$ cat config.mk
export PLATFORM = ihp-sg13g2
export DESIGN_NAME = instr_fetch_flat
export DESIGN_NICKNAME = d
export VERILOG_FILES = /design/src/rtl/instr_fetch_if.sv /design/src/rtl/instr_fetch.sv /design/src/flat_wrapper.sv
export SDC_FILE = /design/constraint.sdc
export NUM_CORES = 1
export LEC_CHECK = 0
export BUFFER_PORTS_ARGS = -buffer_cell sg13g2_buf_2
export CAP_MARGIN = 30
export CORE_MARGIN = 20
export CORE_UTILIZATION = 45
export DETAILED_ROUTE_END_ITERATION = 8
export GPL_ROUTABILITY_DRIVEN = 0
export HOLD_SLACK_MARGIN = 0.02
export PLACE_DENSITY = 0.72
export SYNTH_ARGS = -nofsm -noshare
export SYNTH_HDL_FRONTEND = slang
export SYNTH_SLANG_ARGS = --single-unit
$ cat constraint.sdc
create_clock -name clk -period 2.41 [get_ports clk]
set_input_delay 0.241 -clock clk [delete_from_list [all_inputs] [get_ports clk]]
set_output_delay 0.241 -clock clk [all_outputs]
set_load 0.01 [all_outputs]
$ cat src/rtl/instr_fetch_if.sv
// Fetch-unit bus bundle: 8-bit memory read port plus the instruction
// valid/ready handshake towards execute.
interface instr_fetch_if;
    logic [15:0] mem_addr;
    logic        mem_rd;
    logic [7:0]  mem_data;
    logic        mem_ready;
    logic [7:0]  opcode;
    logic [15:0] operand;
    logic [15:0] instr_pc;
    logic        instr_valid;
    logic        instr_ready;

    modport master (
        output mem_addr, mem_rd, opcode, operand, instr_pc, instr_valid,
        input  mem_data, mem_ready, instr_ready
    );

    modport slave (
        input  mem_addr, mem_rd, opcode, operand, instr_pc, instr_valid,
        output mem_data, mem_ready, instr_ready
    );
endinterface

$ cat src/rtl/instr_fetch.sv
// Instruction fetch stage: loads PC from the reset vector, then reads an
// opcode plus 0..2 operand bytes and presents the whole instruction to
// execute with a valid/ready handshake.
// Optional feature macro: INSTR_FETCH_PREFETCH_EN (1-byte opcode prefetch
// while waiting in HOLD).
module instr_fetch #(
    parameter logic [15:0] RESET_VEC = 16'hFFFC
) (
    input  logic              clk,
    input  logic              rst,
    instr_fetch_if.master     bus,
    output logic [7:0]        dec_opcode_o,
    input  logic [1:0]        op_len_i,
    input  logic              pc_load_i,
    input  logic [15:0]       pc_load_val_i,
    output logic [15:0]       pc_o
);

    typedef enum logic [2:0] {RST_LO, RST_HI, OPC, OPR1, OPR2, HOLD} state_t;

    state_t      state_q, state_d;
    logic [15:0] pc_q, pc_d;
    logic [7:0]  opcode_q, opcode_d;
    logic [15:0] operand_q, operand_d;
    logic [15:0] instr_pc_q, instr_pc_d;
    logic        rd_done;
    logic        len_le1;

`ifdef INSTR_FETCH_PREFETCH_EN
    logic        buf_valid_q, buf_valid_d;
    logic [7:0]  buf_data_q, buf_data_d;
    logic [15:0] buf_pc_q, buf_pc_d;
    logic        hold_have;
    logic [7:0]  hold_byte;

    // Next opcode in HOLD comes from the buffer, or from a read completing now.
    assign hold_have = buf_valid_q || rd_done;
    assign hold_byte = buf_valid_q ? buf_data_q : bus.mem_data;
`endif

    assign rd_done = bus.mem_rd && bus.mem_ready;
    // A decoder length of 0 is treated like a 1-byte instruction.
    assign len_le1 = (op_len_i <= 2'd1);

    assign bus.opcode      = opcode_q;
    assign bus.operand     = operand_q;
    assign bus.instr_pc    = instr_pc_q;
    assign bus.instr_valid = (state_q == HOLD);
    assign pc_o            = pc_q;

    // Bus address/strobe and the opcode shown to the decoder.
    always_comb begin
        bus.mem_addr = pc_q;
        bus.mem_rd   = !rst && (state_q != HOLD);
        dec_opcode_o = opcode_q;
        case (state_q)
            RST_LO: bus.mem_addr = RESET_VEC;
            RST_HI: bus.mem_addr = RESET_VEC + 16'd1;
            OPC:    dec_opcode_o = bus.mem_data;
`ifdef INSTR_FETCH_PREFETCH_EN
            HOLD: begin
                bus.mem_rd   = !rst && !buf_valid_q;
                dec_opcode_o = hold_byte;
            end
`endif
            default: ;
        endcase
    end

    // Next-state and datapath register update.
    always_comb begin
        state_d    = state_q;
        pc_d       = pc_q;
        opcode_d   = opcode_q;
        operand_d  = operand_q;
        instr_pc_d = instr_pc_q;
`ifdef INSTR_FETCH_PREFETCH_EN
        buf_valid_d = buf_valid_q;
        buf_data_d  = buf_data_q;
        buf_pc_d    = buf_pc_q;
`endif
        if (pc_load_i && (state_q != RST_LO) && (state_q != RST_HI)) begin
            // Redirect wins over any read finishing this cycle.
            pc_d    = pc_load_val_i;
            state_d = OPC;
`ifdef INSTR_FETCH_PREFETCH_EN
            buf_valid_d = 1'b0;
`endif
        end else begin
            case (state_q)
                RST_LO: if (rd_done) begin
                    pc_d[7:0] = bus.mem_data;
                    state_d   = RST_HI;
                end
                RST_HI: if (rd_done) begin
                    pc_d[15:8] = bus.mem_data;
                    state_d    = OPC;
                end
                OPC: if (rd_done) begin
                    opcode_d   = bus.mem_data;
                    instr_pc_d = pc_q;
                    operand_d  = 16'h0000;
                    pc_d       = pc_q + 16'd1;
                    state_d    = len_le1 ? HOLD : OPR1;
                end
                OPR1: if (rd_done) begin
                    operand_d[7:0] = bus.mem_data;
                    pc_d           = pc_q + 16'd1;
                    state_d        = (op_len_i == 2'd3) ? OPR2 : HOLD;
                end
                OPR2: if (rd_done) begin
                    operand_d[15:8] = bus.mem_data;
                    pc_d            = pc_q + 16'd1;
                    state_d         = HOLD;
                end
                HOLD: begin
`ifdef INSTR_FETCH_PREFETCH_EN
                    if (bus.instr_ready) begin
                        buf_valid_d = 1'b0;
                        if (hold_have) begin
                            opcode_d   = hold_byte;
                            instr_pc_d = buf_valid_q ? buf_pc_q : pc_q;
                            operand_d  = 16'h0000;
                            pc_d       = pc_q + 16'd1;
                            state_d    = len_le1 ? HOLD : OPR1;
                        end else begin
                            state_d = OPC;
                        end
                    end else if (rd_done) begin
                        buf_valid_d = 1'b1;
                        buf_data_d  = bus.mem_data;
                        buf_pc_d    = pc_q;
                    end
`else
                    if (bus.instr_ready) state_d = OPC;
`endif
                end
                default: state_d = RST_LO;
            endcase
        end
    end

    // State and datapath registers with asynchronous reset.
    always_ff @(posedge clk or posedge rst) begin
        if (rst) begin
            state_q    <= RST_LO;
            pc_q       <= 16'h0000;
            opcode_q   <= 8'h00;
            operand_q  <= 16'h0000;
            instr_pc_q <= 16'h0000;
`ifdef INSTR_FETCH_PREFETCH_EN
            buf_valid_q <= 1'b0;
            buf_data_q  <= 8'h00;
            buf_pc_q    <= 16'h0000;
`endif
        end else begin
            state_q    <= state_d;
            pc_q       <= pc_d;
            opcode_q   <= opcode_d;
            operand_q  <= operand_d;
            instr_pc_q <= instr_pc_d;
`ifdef INSTR_FETCH_PREFETCH_EN
            buf_valid_q <= buf_valid_d;
            buf_data_q  <= buf_data_d;
            buf_pc_q    <= buf_pc_d;
`endif
        end
    end

endmodule

$ cat src/flat_wrapper.sv
// flat-port wrapper written by rule: the top's interface ports become plain ports
module instr_fetch_flat 
#(
    parameter logic [15:0] RESET_VEC = 16'hFFFC
)
  (clk, rst, dec_opcode_o, op_len_i, pc_load_i, pc_load_val_i, pc_o, bus_mem_addr, bus_mem_rd, bus_opcode, bus_operand, bus_instr_pc, bus_instr_valid, bus_mem_data, bus_mem_ready, bus_instr_ready);
  instr_fetch_if bus_i ();
  input  logic clk;
  input  logic rst;
  output logic [7:0] dec_opcode_o;
  input  logic [1:0] op_len_i;
  input  logic pc_load_i;
  input  logic [15:0] pc_load_val_i;
  output logic [15:0] pc_o;
  output wire logic [$bits(bus_i.mem_addr)-1:0] bus_mem_addr;
  output wire logic [$bits(bus_i.mem_rd)-1:0] bus_mem_rd;
  output wire logic [$bits(bus_i.opcode)-1:0] bus_opcode;
  output wire logic [$bits(bus_i.operand)-1:0] bus_operand;
  output wire logic [$bits(bus_i.instr_pc)-1:0] bus_instr_pc;
  output wire logic [$bits(bus_i.instr_valid)-1:0] bus_instr_valid;
  input wire logic [$bits(bus_i.mem_data)-1:0] bus_mem_data;
  input wire logic [$bits(bus_i.mem_ready)-1:0] bus_mem_ready;
  input wire logic [$bits(bus_i.instr_ready)-1:0] bus_instr_ready;
  assign bus_mem_addr = bus_i.mem_addr;
  assign bus_mem_rd = bus_i.mem_rd;
  assign bus_opcode = bus_i.opcode;
  assign bus_operand = bus_i.operand;
  assign bus_instr_pc = bus_i.instr_pc;
  assign bus_instr_valid = bus_i.instr_valid;
  assign bus_i.mem_data = bus_mem_data;
  assign bus_i.mem_ready = bus_mem_ready;
  assign bus_i.instr_ready = bus_instr_ready;
  instr_fetch #(.RESET_VEC(RESET_VEC)) u_core (.clk(clk), .rst(rst), .bus(bus_i), .dec_opcode_o(dec_opcode_o), .op_len_i(op_len_i), .pc_load_i(pc_load_i), .pc_load_val_i(pc_load_val_i), .pc_o(pc_o));
endmodule
==> key figures <==
Min path
  • End of the worst hold path: u_core.pc_o[5]$_DFFE_PP0P_
  • Path category of the worst min-delay check: primary input to flop
  • Hold Path Stages: 3
  • Hold Startpoint: pc_load_val_i[5]

Synth
  • Main synth FF type: sg13g2_dfrbpq_1
  • Register area share after synthesis: 49.33%
  • Gate count of the mapped netlist: 344
  • Average cell area after synthesis: 17.04 um^2
  • Number of nets in the synthesized netlist: 375
  • Post-synthesis sequential element count: 59
  • Synth unique cells: 35
  • Syn. warnings: 1
  • Post-synth design cell area: 5861 um^2

Floorplan
  • Row cnt: 29
  • I/O Pins: 113
  • Tap cells: 0
  • Starting Density: 47.00%
  • Die X: 154.1 um
  • Die Y: 154.1 um
  • Die Footprint: 23750 um^2
  • CORE AREA: 12470 um^2

Power and ir drop
  • Pint: 0.003299 W
  • IR drop worst, VDD: 0.009158 V
  • Sw Pwr: 0.001484 W
  • Fraction of power consumed by combinational cells: 37.3%
  • Standby leakage power: 369.5 nW
  • Power per Cell Area: 656.9 nW/um^2
  • Clk pwr share: 16.6%
  • Part of the power in registers: 46.2%
  • Switching portion of total power: 31.02%

Global route
  • Overall fraction of global-route tracks in use: 8.242%
  • Number of antenna violations at the first check in global routing: 0
  • Global-route wire length before repair: 21430 um
  • Number of global-route vias before repair: 3016
  • GRT Residual Overflow: 0
  • Largest net degree at the start of global routing: 17

Timing
  • Total count of max-transition violations in the final report: 0
  • Peak Freq: 531.6 MHz
  • RSZ-0062 raised after global routing: false
  • Rel. slew slack: 75.93%
  • Number of max-fanout violations in the final report: 1
  • Final worst clock skew: 4.598 ps
  • Final hold viol count: 0
  • Tcrit/Tclk final: 78.06%
  • Setup TNS after final layout: 0 ps
  • Final setup violating endpoints: 0
  • Worst slack on hold paths: 105.6 ps
  • Period minus WS final: 1881 ps
  • Transition time of the tightest slew-check pin: 603.6 ps

Clock tree
  • Clock root buffer master: sg13g2_buf_4
  • Hold-fix buffer count after cts: 0
  • Post-cts resize count: 0
  • Post-CTS clock slew at the launch and capture registers of the worst setup and hold paths: 30 ps
  • Number of clock sinks seen by CTS: 59
  • Clock buffer depth: 2
  • TritonCTS buffer count: 17
  • Clock tree from TritonCTS: done
  • H-tree levels: 4
  • Setup Fix Bufs, Post-CTS: 0
  • Clock latency on the worst-skew pair: 330 ps

Worst setup path
  • Critical R2R Launch: u_core.state_q[1]$_DFFE_PP0P_
  • Critical path fanouts, max: 8
  • Element type at the critical path end: output port
  • Register-to-Register Path Depth: 6
  • Critical path required time: 2170 ps
  • Reg-to-Reg End: u_core.bus.instr_pc[0]$_DFFE_PP0P_
  • Arrival time at the worst endpoint: 1640 ps
  • Startpoint types: flop
  • Minimum setup slack among reg-to-reg paths: 800 ps
  • Type of the worst setup path: flop to output port

Placed design
  • Number of port buffers: 112
  • Post-detail-place hpwl: 11350 um

Cells and area
  • Antenna fix cells: 0
  • Area Growth Syn to Fin: 24.24%
  • Ratio of cells with drive above 1 in the final layout: 29.01%
  • # nets final: 514

Drt
  • Detailed-routing wirelength on Metal2: 7110 um
  • Overall via count from detail_route: 2999
  • Total length of routed Metal3 wires: 6759 um
  • Number of antenna-violating nets in the routed design: 0
  • Ratio of routed vias to standard cells: 6.171
  • First DRT Iteration DRCs: 177
  • Router iterations before antenna repair: 4
  • DR WL Metal4: 548 um
  • Total routed wirelength: 14440 um
  • Drt wl/cell: 29.71 um
  • Drt drc: 0

Status
  • Result of the run: finished, violations left
  • Failing checks: fanout limit

Flow run
  • Max-capacitance violation count: 0
## cell usage in the layout, fill, tap and decap left out, types with 3 or more instances in the layout
master,synthesis,layout
sg13g2_buf_2,7,114
sg13g2_dfrbpq_1,59,59
sg13g2_o21ai_1,46,46
sg13g2_mux2_1,32,32
sg13g2_nand2_1,31,31
sg13g2_buf_1,10,28
sg13g2_inv_1,20,25
sg13g2_a22oi_1,23,23
sg13g2_or2_1,16,16
sg13g2_buf_8,3,16
sg13g2_nor2_1,15,15
sg13g2_a21oi_1,15,15
sg13g2_nand3_1,8,8
sg13g2_and2_1,6,6
sg13g2_nand2b_1,5,5
sg13g2_xor2_1,5,5
sg13g2_xnor2_1,5,5
sg13g2_nor2b_1,4,4
sg13g2_nor3_1,4,4
sg13g2_nand4_1,4,4
sg13g2_a21o_1,4,4
sg13g2_and3_1,3,3
sg13g2_a221oi_1,3,3
## synthesized netlist by cell type, drive strengths merged (5+ instances only)
library cell | instances | area share [%]
mux2 | 33 | 10
nor2 | 16 | 2.0
nand2b | 5 | 0.77
nand2 | 32 | 4.0
a21oi | 16 | 2.6
dfrbpq | 59 | 49
xnor2 | 5 | 1.2
nor2b | 6 | 1.1
and2 | 6 | 0.93
buf | 22 | 4.0
xor2 | 5 | 1.2
nor3 | 6 | 1.2
o21ai | 46 | 7.1
nand3 | 8 | 1.2
or2 | 16 | 2.5
a22oi | 23 | 4.3
inv | 21 | 2.0
## power groups by stage
stage	registers (W)	clock network [W]	logic (W)
3_5_place_dp	0.00222	0	0.00180
3_3_place_gp	0.00220	0	0.00176
2_1_floorplan	0.00222	0	0.000990
6_report	0.00221	0.000792	0.00178
5_1_grt	0.00225	0.000842	0.00195
4_1_cts	0.00221	0.000804	0.00180
## cell families after synthesis
logic type / count (synthesis) / synth area share, %
simple gates: 107 / 16.38
compound gates: 92 / 15.56
flops: 59 / 49.33
buf+inv: 43 / 6.007
mux: 33 / 10.25
xor+xnor: 10 / 2.477
## worst max-delay path, cell delays in order (launching register included)
cell,delay [ps]
sg13g2_dfrbpq_1,230
sg13g2_buf_1,170
sg13g2_nor2_1,320
sg13g2_buf_1,230
sg13g2_buf_1,180
sg13g2_or2_1,110
sg13g2_buf_2,80
## per-layer routing
| metal | vias up | GRT usage [%] | part of all wire, % |
|---|---|---|---|
| Metal1 | 1525 | - | - |
| Metal2 | 1385 | 20.23 | 49 |
| Metal3 | 85 | 13.46 | 47 |
| Metal4 | 4 | 0.07744 | 3.8 |
| Metal5 | - | 0 | 0.15 |
## registers in the layout (all words and copies together) (netlist names)
signal	count
u_core.pc_o	16
u_core.bus.opcode	8
u_core.bus.operand	16
u_core.state_q	3
u_core.bus.instr_pc	16
## cell type report
class                           instances  area [um^2]
Fill cell                             672         5189
Sequential cell                        59         2890
Timing Repair Buffer                  142         1237
Clock buffer                           17        391.9
Multi-Input combinational cell        242         2618
Inverter                               21        116.1
Clock inverter                          5        27.22
## metrics by stage
stage	utilization [%]	std cells	setup slack [ps]	cell area, um^2	total power, W
4_1_cts	58.39	486	528.3	7281	0.004816
3_3_place_gp	55.03	464	816.1	6862	0.003965
3_5_place_dp	55.03	464	774.7	6862	0.004015
6_report	58.39	486	528.7	7281	0.004783
5_1_grt	58.39	486	401.9	7281	0.005046
2_1_floorplan	-	344	926.3	5861	0.003214
## worst max path at each step
stage | startpoint | endpoint | slack [ps] | depth (start not counted)
after floorplan | rst | u_core.bus.instr_pc[0]$_DFFE_PP0P_ | 930 | 1
after global placement | bus_mem_ready | u_core.bus.instr_pc[0]$_DFFE_PP0P_ | 820 | 7
after detailed placement | bus_mem_ready | u_core.bus.instr_pc[0]$_DFFE_PP0P_ | 770 | 7
after CTS | u_core.state_q[2]$_DFFE_PP0P_ | bus_mem_addr[9] | 530 | 6
after global routing | u_core.state_q[2]$_DFFE_PP0P_ | bus_mem_addr[9] | 400 | 6
final | u_core.state_q[2]$_DFFE_PP0P_ | bus_mem_addr[9] | 530 | 6
Note: power is estimated with default switching activity, not from simulation.
